File: config.mk
export PLATFORM = asap7
export DESIGN_NAME = wb_intercon
export DESIGN_NICKNAME = d
export VERILOG_FILES = /design/src/rtl/wb_intercon_pkg.sv /design/src/rtl/wb_intercon_watchdog.sv /design/src/rtl/wb_intercon.sv
export SDC_FILE = /design/constraint.sdc
export NUM_CORES = 1
export LEC_CHECK = 0
export BUFFER_PORTS_ARGS = -buffer_cell BUFx2_ASAP7_75t_R
export CORE_UTILIZATION = 47
export CORNER = WC
export DETAILED_ROUTE_END_ITERATION = 16
export HOLD_SLACK_MARGIN = 3.0
export MAX_ROUTING_LAYER = M5
export PLACE_DENSITY = 0.91
export SLEW_MARGIN = 40
export SYNTH_ARGS = -nofsm -noshare
export SYNTH_HDL_FRONTEND = slang
export SYNTH_SLANG_ARGS = --single-unit
File: constraint.sdc
# times in ps, capacitances in fF
create_clock -name clk_i -period 460 [get_ports clk_i]
set_input_delay 23 -clock clk_i [delete_from_list [all_inputs] [get_ports clk_i]]
set_output_delay 23 -clock clk_i [all_outputs]
set_load 1 [all_outputs]
File: src/rtl/wb_intercon_pkg.sv
// Shared definitions for the Wishbone interconnect: FSM states and the
// slave select indices of the channel and clock blocks.
package wb_intercon_pkg;

    typedef enum logic [1:0] {
        ST_IDLE   = 2'd0,
        ST_ACTIVE = 2'd1,
        ST_RESP   = 2'd2,
        ST_DONE   = 2'd3
    } wb_state_e;

    localparam int SL_CH1  = 0;
    localparam int SL_CH2  = 1;
    localparam int SL_CH3  = 2;
    localparam int SL_CH4  = 3;
    localparam int SL_CH5  = 4;
    localparam int SL_CH6  = 5;
    localparam int SL_CH7  = 6;
    localparam int SL_CH8  = 7;
    localparam int SL_CLKA = 8;
    localparam int SL_CLKB = 9;
    localparam int SL_CLKC = 10;
    localparam int SL_CLKD = 11;

    function automatic logic is_mapped(input int sel, input int num_slaves);
        return sel < num_slaves;
    endfunction

endpackage

File: src/rtl/wb_intercon_watchdog.sv
// No-ack watchdog: counts enabled cycles from zero and flags the cycle
// in which the count reaches TIMEOUT-1.
module wb_watchdog #(
    parameter int TO_W    = 8,
    parameter int TIMEOUT = 255
) (
    input  logic clk_i,
    input  logic rst_i,
    input  logic clr_i,
    input  logic en_i,
    output logic expire_o
);

    logic [TO_W-1:0] cnt_q;

    always_ff @(posedge clk_i) begin
        if (rst_i || clr_i) begin
            cnt_q <= '0;
        end else if (en_i) begin
            cnt_q <= cnt_q + TO_W'(1);
        end
    end

    assign expire_o = en_i && (cnt_q == TO_W'(TIMEOUT - 1));

endmodule

File: src/rtl/wb_intercon.sv
// Single-master, N-slave Wishbone interconnect with registered strobe,
// data and ack paths, a no-ack watchdog and error capture.
module wb_intercon
    import wb_intercon_pkg::*;
#(
    parameter int NUM_SLAVES = 12,
    parameter int ADR_W      = 8,
    parameter int SEL_W      = 4,
    parameter int DAT_W      = 8,
    parameter int TIMEOUT    = 255,
    parameter int TO_W       = 8,
    parameter int ECNT_W     = 8
) (
    input  logic                        clk_i,
    input  logic                        rst_i,
    input  logic                        m_stb_i,
    input  logic                        m_we_i,
    input  logic [ADR_W-1:0]            m_adr_i,
    input  logic [DAT_W-1:0]            m_dat_i,
    output logic [DAT_W-1:0]            m_dat_o,
    output logic                        m_ack_o,
    output logic                        m_err_o,
    output logic [NUM_SLAVES-1:0]       s_stb_o,
    output logic                        s_we_o,
    output logic [ADR_W-SEL_W-1:0]      s_adr_o,
    output logic [DAT_W-1:0]            s_dat_o,
    input  logic [NUM_SLAVES*DAT_W-1:0] s_dat_i,
    input  logic [NUM_SLAVES-1:0]       s_ack_i,
    input  logic                        err_clr_i,
    output logic [ECNT_W-1:0]           err_cnt_o,
    output logic [ADR_W-1:0]            err_adr_o
);

    wb_state_e             state_q;
    logic [SEL_W-1:0]      sel_q;
    logic [ADR_W-1:0]      adr_q;
    logic                  we_q;
    logic [DAT_W-1:0]      wdat_q;
    logic [DAT_W-1:0]      rdat_q;
    logic                  ack_q;
    logic                  err_q;
    logic [NUM_SLAVES-1:0] stb_q;
    logic [ECNT_W-1:0]     ecnt_q;
    logic [ECNT_W-1:0]     ecnt_d;
    logic [ADR_W-1:0]      eadr_q;

    logic [SEL_W-1:0] req_sel;
    logic             req_ok;
    logic             sel_ok;
    logic             ack_sel;
    logic             wd_exp;
    logic             active;
    logic             err_evt;
    logic [DAT_W-1:0] rd_sel;

    assign req_sel = m_adr_i[ADR_W-1 -: SEL_W];
    assign req_ok  = is_mapped(int'(req_sel), NUM_SLAVES);
    assign sel_ok  = is_mapped(int'(sel_q), NUM_SLAVES);
    assign ack_sel = sel_ok && s_ack_i[sel_q];
    assign rd_sel  = s_dat_i[int'(sel_q)*DAT_W +: DAT_W];
    assign active  = (state_q == ST_ACTIVE);

    // An abandoned transfer never reports an error.
    assign err_evt = active && m_stb_i &&
                     (!sel_ok || (!ack_sel && wd_exp));

    wb_watchdog #(
        .TO_W    (TO_W),
        .TIMEOUT (TIMEOUT)
    ) u_wdog (
        .clk_i    (clk_i),
        .rst_i    (rst_i),
        .clr_i    (!active),
        .en_i     (active),
        .expire_o (wd_exp)
    );

    always_comb begin
        ecnt_d = ecnt_q;
        if (err_clr_i) begin
            ecnt_d = err_evt ? ECNT_W'(1) : '0;
        end else if (err_evt && (ecnt_q != '1)) begin
            ecnt_d = ecnt_q + ECNT_W'(1);
        end
    end

    always_ff @(posedge clk_i) begin
        if (rst_i) begin
            state_q <= ST_IDLE;
            sel_q   <= '0;
            adr_q   <= '0;
            we_q    <= 1'b0;
            wdat_q  <= '0;
            rdat_q  <= '0;
            ack_q   <= 1'b0;
            err_q   <= 1'b0;
            stb_q   <= '0;
            ecnt_q  <= '0;
            eadr_q  <= '0;
        end else begin
            ack_q  <= 1'b0;
            err_q  <= 1'b0;
            ecnt_q <= ecnt_d;
            if (err_evt) begin
                eadr_q <= adr_q;
            end
            unique case (state_q)
                ST_IDLE: begin
                    if (m_stb_i) begin
                        sel_q   <= req_sel;
                        adr_q   <= m_adr_i;
                        we_q    <= m_we_i;
                        wdat_q  <= m_dat_i;
                        state_q <= ST_ACTIVE;
                        if (req_ok) begin
                            stb_q <= NUM_SLAVES'(1) << req_sel;
                        end
                    end
                end
                ST_ACTIVE: begin
                    if (!m_stb_i) begin
                        stb_q   <= '0;
                        state_q <= ST_IDLE;
                    end else if (!sel_ok) begin
                        err_q   <= 1'b1;
                        state_q <= ST_RESP;
                    end else if (ack_sel) begin
                        stb_q   <= '0;
                        ack_q   <= 1'b1;
                        rdat_q  <= we_q ? '0 : rd_sel;
                        state_q <= ST_RESP;
                    end else if (wd_exp) begin
                        stb_q   <= '0;
                        err_q   <= 1'b1;
                        state_q <= ST_RESP;
                    end
                end
                ST_RESP: begin
                    state_q <= ST_DONE;
                end
                ST_DONE: begin
                    if (!m_stb_i) begin
                        state_q <= ST_IDLE;
                    end
                end
                default: begin
                    state_q <= ST_IDLE;
                end
            endcase
        end
    end

    assign m_dat_o   = rdat_q;
    assign m_ack_o   = ack_q;
    assign m_err_o   = err_q;
    assign s_stb_o   = stb_q;
    assign s_we_o    = we_q;
    assign s_adr_o   = adr_q[ADR_W-SEL_W-1:0];
    assign s_dat_o   = wdat_q;
    assign err_cnt_o = ecnt_q;
    assign err_adr_o = eadr_q;

endmodule

==> results.ini, run 1 <==
[outcome]
status=complete, but fails checks
violations=negative setup slack

[sta]
hold_ws_ps=11.3
rsz0062_at_grt=yes
max_slew_margin=0.653
finalSetupViolCount=24
hold_viol=0
skew_ps=6.04
period_share=1.03
min_period_ps=476
tns_ps=-157
worstMarginPinSlew_ps=111
max_freq_ghz=2.10
setup_ws_ps=-16.0
drv_slew=0

[synth]
yosysWarnings=1
synthArstFlopShare=0
ys_ff_latch=65
yosys.area_share.simple=0.284
synth_compound_area_frac=0.259
synth.distinct_cells=33
synth_flop_cell=DFFHQNx1
synthXorXnorAreaFrac=0.0135
synth_top_area_share=0.303
syn_avg_cell_area_um2=0.111
synth_nets=692
synth_area_leaders=DFFHQNx1, AO21x1, AND2x2, OA211x2, NAND2x1
netlist_area_um2=62.6
synth_top_area_cell=DFFHQNx1
synth_comb_area_leader=simple AND/OR/NAND/NOR gates
netlist_instances=563
synth_seq_area_share=0.303
synth_fa_ha_area_frac=0.00210

[die]
pin_count=180
floorplan.initialDensity=0.480
die_y_um=13.5
core_area_um2=130
dieArea_um2=183
row_count=42
fp.dieW_um=13.5

[setup_path]
cp-end-kind=register
crit_type=reg -> reg
cp.required_ps=533
path_max_fanout=10
startpoint_type=register
cp.arrival_ps=549

[flow_run]
drv_cap=0

[placed_design]
dp_slack_ps=-23.5
port_buffers=179
dp_hpwl_mm=1.25
place.gp.congestion=0.624
place_inst=805

[power_and_ir_drop]
power_frac_seq=0.361
p_int_mw=0.289
p_switching_mw=0.107
pwr-share-clk=0.342
swShare=0.269
peakVddDrop_mv=2.16
power_mw=0.397
p_leak_nw=1100
p_per_area_nw_per_um2=4790
comb_power_share=0.297

[cts]
insertion_delay_ps=92
cts_buffer_depth=2
clk_pin_slew_ps=35
clock-sinks=65
cts_tree=built
clockRootBuffer=BUFx4
h-tree-depth=3
cts_buffers=9

[grt]
grt.overflow.total=0
grt_usage=0.135
grt_start_max_net_pins=37
grt_pass1_vias=5465
grt_pass1_wl_mm=2.44

[finish]
final_common_cell=BUFx2
final_layout_size_suffix_gt1_frac=0.540
syn_to_final_growth_pct=32.2
layout.nets=903
layoutNonFillerInstCount=863
final_cell_mix=BUFx2, AO21x1, INVx1, AND2x2, DFFHQNx1
diodes=0

[route]
avgRoutedWirePerCell_um=1.86
vias=5701
wl_mm=1.61
drt_pass1_iterations=4
drt_iter0_drc=102
remaining_drc_errors=0
vias_per_cell=6.61
final_antenna_net_count=0

[hold_path]
hold_class=in -> reg

-- layer usage --
| metal | wire length [um] | GRT usage | vias to the layer above |
|---|---|---|---|
| M1 | - | - | 2274 |
| M2 | 562 | 0.216 | 2884 |
| M3 | 770 | 0.208 | 447 |
| M4 | 199 | 0.0431 | 96 |
| M5 | 72 | 0.0376 | 0 |
| M6 | 0 | - | 0 |
| M7 | 0 | - | - |
-- cell usage after synthesis (2+ instances only) --
cell,count
AOI21x1,10
BUFx6f,5
AND4x2,4
OAI21x1,13
AND5x1,2
OR4x1,8
NOR2x1,21
INVx1,71
OR2x2,14
AO21x1,72
XOR2x2,2
BUFx2,51
BUFx3,11
AND2x2,66
OA21x2,3
AND3x1,25
AO32x1,16
OA211x2,34
OR5x1,2
NAND2x1,43
AO211x2,2
DFFHQNx1,65
OR3x1,11
XNOR2x1,3
-- final timing paths --
path	from	endpoint	slack, ps	cells after the start
max	sel_q[0]$_SDFFE_PP0P_	err_cnt_o[5]$_SDFFE_PP0P_	-16	7
min reg2reg	m_dat_o[0]$_SDFFE_PP0P_	m_dat_o[0]$_SDFFE_PP0P_	100	2
max reg2reg	sel_q[0]$_SDFFE_PP0P_	err_cnt_o[5]$_SDFFE_PP0P_	-16	7
min	m_stb_i	state_q[1]$_SDFFE_PP0P_	11	4
-- power groups by stage --
stage / Clock [mW] / Combinational, mW / Sequential (mW)
after detailed placement: 0 / 0.109 / 0.148
after CTS: 0.136 / 0.113 / 0.143
after floorplan: 0 / 0.0834 / 0.148
after global routing: 0.140 / 0.123 / 0.144
final: 0.136 / 0.118 / 0.143
after global placement: 0 / 0.107 / 0.148
-- critical path, cell delays in order (launching register included) --
cell and delay, ps:
DFFHQNx2 121, AND2x2 47, AO21x1 36, OA221x2 61, AO211x2 58, OR4x1 74, XNOR2x1 23, AND2x2 33
-- per-stage QoR --
stage,instance area (um^2),util
after floorplan,62.6,-
after global placement,76.6,0.587
after detailed placement,76.6,0.587
after CTS,81.3,0.623
after global routing,82.8,0.635
final,82.8,0.635
-- area by class of cell --
| cell class | count | area [um^2] |
|---|---|---|
| Clock buffer | 14 | 2.41 |
| Clock inverter | 2 | 0.204 |
| Fill cell | 607 | 47.6 |
| Inverter | 73 | 3.27 |
| Multi-Input combinational cell | 359 | 35.3 |
| Sequential cell | 65 | 19.0 |
| Tap cell | 84 | 2.45 |
| Timing Repair Buffer | 266 | 20.2 |
-- cells by family after synthesis --
family,Yosys count
AOI/OAI and AO/OA,154
xor gates and xnor gates,5
adders and majority gates,1
buffers and inverters,140
DFF,65
and+or+nand+nor,198
-- sequential cells by signal (all words and copies together) (netlist names), 4 cells and up --
name / count
s_dat_o: 8
s_stb_o: 12
u_wdog.cnt_q: 8
err_cnt_o: 8
adr_q: 4
m_dat_o: 8
sel_q: 4
err_adr_o: 8
-- what timing repair did --
action	in CTS	in global routing
setup buffers	1	4
endpoints found under the hold margin	31	10
setup endpoints to repair	33	35
cloned	0	2
resized for setup	8	5
pin swaps	0	18
hold buffers	25	10
(Power assumes the default switching activity.)
==> inputs of run 2 (changes only) <==
Settings changed: BUFFER_PORTS_ARGS -buffer_cell BUFx2_ASAP7_75t_R to unset, CORE_UTILIZATION 47 to 50, CTS_CLUSTER_DIAMETER set to 20, DONT_BUFFER_PORTS set to 1, PLACE_DENSITY 0.91 to 0.81.
==> run 2 against run 1 <==
  * Sequential power about the same
  * Cell count down 19%
  * The run still ends with negative setup slack unresolved
  * Critical path type unchanged
  * Non-clock buffer count decreased by 158
  * Clock-buffer cell count is 1 higher
  * Worst setup slack better by 1.0 ps
  * Routed wire length down 6.7%
  * First-iteration DRC count is 20% lower
  * Largest power group unchanged
  * Critical path depth is 1 higher
  * Die area decreased by 5.1%
==> results.ini, run 2 (synthesized netlist as in run 1, its figures left out) <==
[outcome]
status=complete, but fails checks
violations=negative setup slack

[power_and_ir_drop]
p_per_area_nw_per_um2=4970
power_frac_seq=0.404
p_leak_nw=922
power_mw=0.355
swShare=0.272
pwr-share-clk=0.308
comb_power_share=0.287
peakVddDrop_mv=4.04
p_switching_mw=0.0966
p_int_mw=0.258

[grt]
grt_usage=0.130
grt_pass1_vias=4875
grt_pass1_wl_mm=2.28
grt.overflow.total=0
use_m3=0.192
use_m4=0.0418
busiest_layer=M2
grt_use_m2=0.216
grt_start_max_net_pins=31

[setup_path]
crit_type=reg -> reg
crit_top_cell=AO21x1
cp.arrival_ps=560
cp.required_ps=545
startpoint_type=register
path_max_fanout=12
slowest_delay_ps=119
crit_slowest_cell=DFFHQNx2
r2r_cells=8
path_cells=AND2x2, AO21x1, OA221x2, AOI21x1, AOI211x1, BUFx6f, AND5x2, AO21x1
cp-end-kind=register

[flow_run]
drv_cap=0

[cts]
h-tree-depth=3
cts_tree=built
cts_buffer_depth=2
cts_buffers=9
insertion_delay_ps=89
clock-sinks=65
clk_pin_slew_ps=32
clockRootBuffer=BUFx4

[placed_design]
port_buffers=0
place.gp.congestion=0.626
place_inst=622
dp_hpwl_mm=1.11

[die]
dieArea_um2=174
fp.dieW_um=13.2
row_count=41
floorplan.initialDensity=0.508
pin_count=180
die_y_um=13.2
core_area_um2=123

[sta]
finalSetupViolCount=23
min_period_ps=475
drv_slew=0
period_share=1.03
rsz0062_at_grt=yes
tns_ps=-136
max_freq_ghz=2.11
worstMarginPinSlew_ps=150
max_slew_margin=0.531
hold_viol=0
hold_ws_ps=5.49
skew_ps=6.47
setup_ws_ps=-15.0

[finish]
layout.nets=746
largest_reg_flops=12
syn_to_final_growth_pct=14.3
final_cell_mix=BUFx2, AO21x1, INVx1, AND2x2, DFFHQNx1
layoutNonFillerInstCount=703
n_fill_cell=596
final_common_cell=BUFx2
final_layout_size_suffix_gt1_frac=0.427
diodes=0

[route]
final_antenna_net_count=0
vias=5074
vias_per_cell=7.22
drt_pass1_iterations=4
avgRoutedWirePerCell_um=2.13
remaining_drc_errors=0
wl_mm=1.50
drt_iter0_drc=82

[hold_path]
whs_path_depth=2
hold_class=in -> reg

-- run 2: repair_timing --
item | CTS | global route
gates cloned | 2 | 0
setup buffers | 4 | 1
hold endpoints to repair | 43 | 3
hold buffers | 56 | 3
resized for setup | 15 | 10
endpoints found under the setup margin | 36 | 37
pin swaps | 8 | 15
-- run 2: worst paths after layout --
| check | from | to | slack (ps) |
|---|---|---|---|
| max | sel_q[0]$_SDFFE_PP0P_ | s_stb_o[9]$_SDFFE_PP0P_ | -15 |
| min | rst_i | m_err_o$_SDFF_PP0_ | 5 |
| max reg2reg | sel_q[0]$_SDFFE_PP0P_ | s_stb_o[9]$_SDFFE_PP0P_ | -15 |
| min reg2reg | err_cnt_o[3]$_SDFFE_PP0P_ | err_cnt_o[3]$_SDFFE_PP0P_ | 106 |
-- run 2: power groups by stage --
stage	sequential, mW	clock, mW	combinational [mW]
6_report	0.144	0.109	0.102
3_5_place_dp	0.149	0	0.0867
5_1_grt	0.144	0.115	0.107
3_3_place_gp	0.149	0	0.0856
4_1_cts	0.144	0.110	0.100
2_1_floorplan	0.148	0	0.0834
-- run 2: final cells by class --
type / count / area (um^2) / area share
clock buffers: 15 / 2.03 / 0.0283
inverters: 73 / 3.27 / 0.0456
flip-flops and latches: 65 / 19.0 / 0.265
repair buffers: 108 / 8.88 / 0.124
multi-input cells: 360 / 36.0 / 0.503
well taps: 82 / 2.39 / 0.0334
-- run 2: routing by layer --
layer	up-vias	routed length [um]	share of wire
M7	-	0	0
M6	0	0	0
M5	0	86	0.057
M4	97	188	0.13
M3	434	685	0.46
M2	2581	537	0.36
M1	1962	-	-
-- run 2: worst max-delay path: cells and delay by family, from the launching register on --
family          cells  cell delay (ps)
compound gates      5              214
flops               1              119
simple gates        2               93
buf+inv             1               43
-- run 2: per-stage QoR --
stage | util | instance area [um^2] | setup slack, ps
2_1_floorplan | - | 62.6 | 0.645
3_3_place_gp | 0.513 | 63.2 | -19.5
3_5_place_dp | 0.513 | 63.2 | -29.8
4_1_cts | 0.575 | 70.8 | -9.81
5_1_grt | 0.581 | 71.6 | -27.4
6_report | 0.581 | 71.6 | -15.0
==> inputs of run 3 (changes only) <==
Settings changed: PLACE_DENSITY 0.81 to 0.79.
Clock period 460 ps to 500 ps, I/O delays scaled along.
==> run 3 against run 2 <==
  * The flow still finishes with violations (negative setup slack)
  * Via count shrank 5.7%
  * Clock-buffer cell count down 2
  * Die area did not move
  * Non-clock buffer count shrank 39
  * Register-to-register slack better by 15 ps
  * Largest cell class unchanged
  * Worst hold slack better by 3.8 ps
  * Fmax fell by 5.0%
  * Routed wire length fell by 5.6%
  * Core utilization decreased by 3.5 points
  * Worst setup slack gained 15 ps
==> results.ini, run 3 (synthesized netlist as in run 1, its figures left out) <==
[power_and_ir_drop]
peakVddDrop_mv=5.04
pwr-share-clk=0.346
p_per_area_nw_per_um2=4940
power_frac_seq=0.397
p_leak_nw=823
swShare=0.275
p_int_mw=0.240
comb_power_share=0.256
p_switching_mw=0.0912

[finish]
diodes=0
largest_reg_flops=12
final_cell_mix=AO21x1, INVx1, AND2x2, DFFHQNx1, BUFx2
final_common_cell=AO21x1
multi_input_area_um2=35.0
n_fill_cell=620
final_util=0.546
seqCellArea_um2=19.0
syn_to_final_growth_pct=7.40
layout.nets=705
final_layout_size_suffix_gt1_frac=0.375

[route]
vias=4783
avgRoutedWirePerCell_um=2.13
drt_iter0_drc=82
final_antenna_net_count=0
remaining_drc_errors=0
vias_per_cell=7.21
drt_pass1_iterations=4
wl_mm=1.41

[die]
pin_count=180
floorplan.initialDensity=0.508
row_count=41
die_y_um=13.2
dieArea_um2=174
fp.dieW_um=13.2
core_area_um2=123

[setup_path]
cp.arrival_ps=585
cp.required_ps=585
r2r_cells=9
crit_type=reg -> reg
cp-end-kind=register
startpoint_type=register
path_max_fanout=55

[sta]
hold_viol=0
period_share=1.00
min_period_ps=500
max_slew_margin=0.488
drv_slew=0
max_freq_ghz=2.00
hold_ws_ps=9.25
setup_ws_ps=-0.0120
worstMarginPinSlew_ps=164
finalSetupViolCount=1
skew_ps=5.91
rsz0062_at_grt=no

[placed_design]
place.gp.congestion=0.627
dp_hpwl_mm=1.10
port_buffers=0

[cts]
clockRootBuffer=BUFx4
clock-sinks=65
cts_tree=built
insertion_delay_ps=90
cts_buffers=9
clk_pin_slew_ps=34
cts_buffer_depth=2
h-tree-depth=3

[outcome]
violations=negative setup slack
status=complete, but fails checks

[flow_run]
drv_cap=0

[grt]
grt_usage=0.126
grt_pass1_vias=4569
grt_pass1_wl_mm=2.21
grt_start_max_net_pins=56
grt.overflow.total=0

[hold_path]
hold_class=in -> reg
whs_path_depth=3

[run 3: cell types whose count changed in the layout (fill, tap and decap cells not counted), sizes merged]
cell   delta
AO211     -1
INV       +3
BUF      -41
OR3       -1
[run 3: worst paths after layout]
| check | slack, ps | end | startpoint |
|---|---|---|---|
| worst min-delay path | 9 | s_dat_o[7]$_SDFFE_PP0P_ | m_dat_i[7] |
| worst max-delay path | -0.01 | m_dat_o[3]$_SDFFE_PP0P_ | sel_q[0]$_SDFFE_PP0P_ |
| worst min register to register | 105 | err_cnt_o[3]$_SDFFE_PP0P_ | err_cnt_o[3]$_SDFFE_PP0P_ |
| worst max register to register | -0.01 | m_dat_o[3]$_SDFFE_PP0P_ | sel_q[0]$_SDFFE_PP0P_ |
[run 3: power by group through the flow]
stage	registers (mW)	clock network (mW)	logic [mW]
after floorplan	0.136	0	0.0768
after global placement	0.137	0	0.0760
after detailed placement	0.137	0	0.0769
after CTS	0.132	0.116	0.0840
after global routing	0.132	0.120	0.0896
final	0.132	0.115	0.0851
[run 3: critical path, cell delays in order, from the launching register on]
cell and delay, ps:
DFFHQNx2 115, BUFx3 46, BUFx10 46, AND2x2 51, AO21x1 33, AO21x1 31
AO21x1 35, AO32x1 44, AND2x2 30, AO32x1 45
[run 3: layer usage]
metal / global-route usage / vias to the layer above / share of wire / wire (um)
M7: - / - / 0 / 0
M6: - / 0 / 0 / 0
M5: 0.0438 / 0 / 0.072 / 102
M4: 0.0479 / 94 / 0.13 / 186
M3: 0.180 / 364 / 0.44 / 627
M2: 0.207 / 2448 / 0.35 / 496
M1: - / 1877 / - / -
[run 3: metrics by stage]
stage	std cells	power, mW	area (um^2)	TNS (ps)	worst slack, ps
global placement	605	0.213	61.7	0	15.1
detailed placement	605	0.214	61.7	0	9.19
floorplan	563	0.213	62.6	0	31.7
CTS	660	0.332	66.9	0	1.54
global route	663	0.342	67.2	0	0.156
finish	663	0.332	67.2	-0.0120	-0.0120
[run 3: what timing repair did]
| item | CTS | global route |
|---|---|---|
| resized for setup | 0 | 3 |
| endpoints found under the setup margin | 0 | 13 |
| hold buffers | 39 | 0 |
| hold endpoints to repair | 42 | 0 |
| setup buffers | 0 | 1 |
[run 3: area by class of cell]
cell class	instances	share of cell area
multi-input combinational	358	0.520
sequential	65	0.282
timing repair buffer	69	0.0781
inverter	73	0.0484
tap	82	0.0356
clock buffer	13	0.0314
clock inverter	3	0.00412
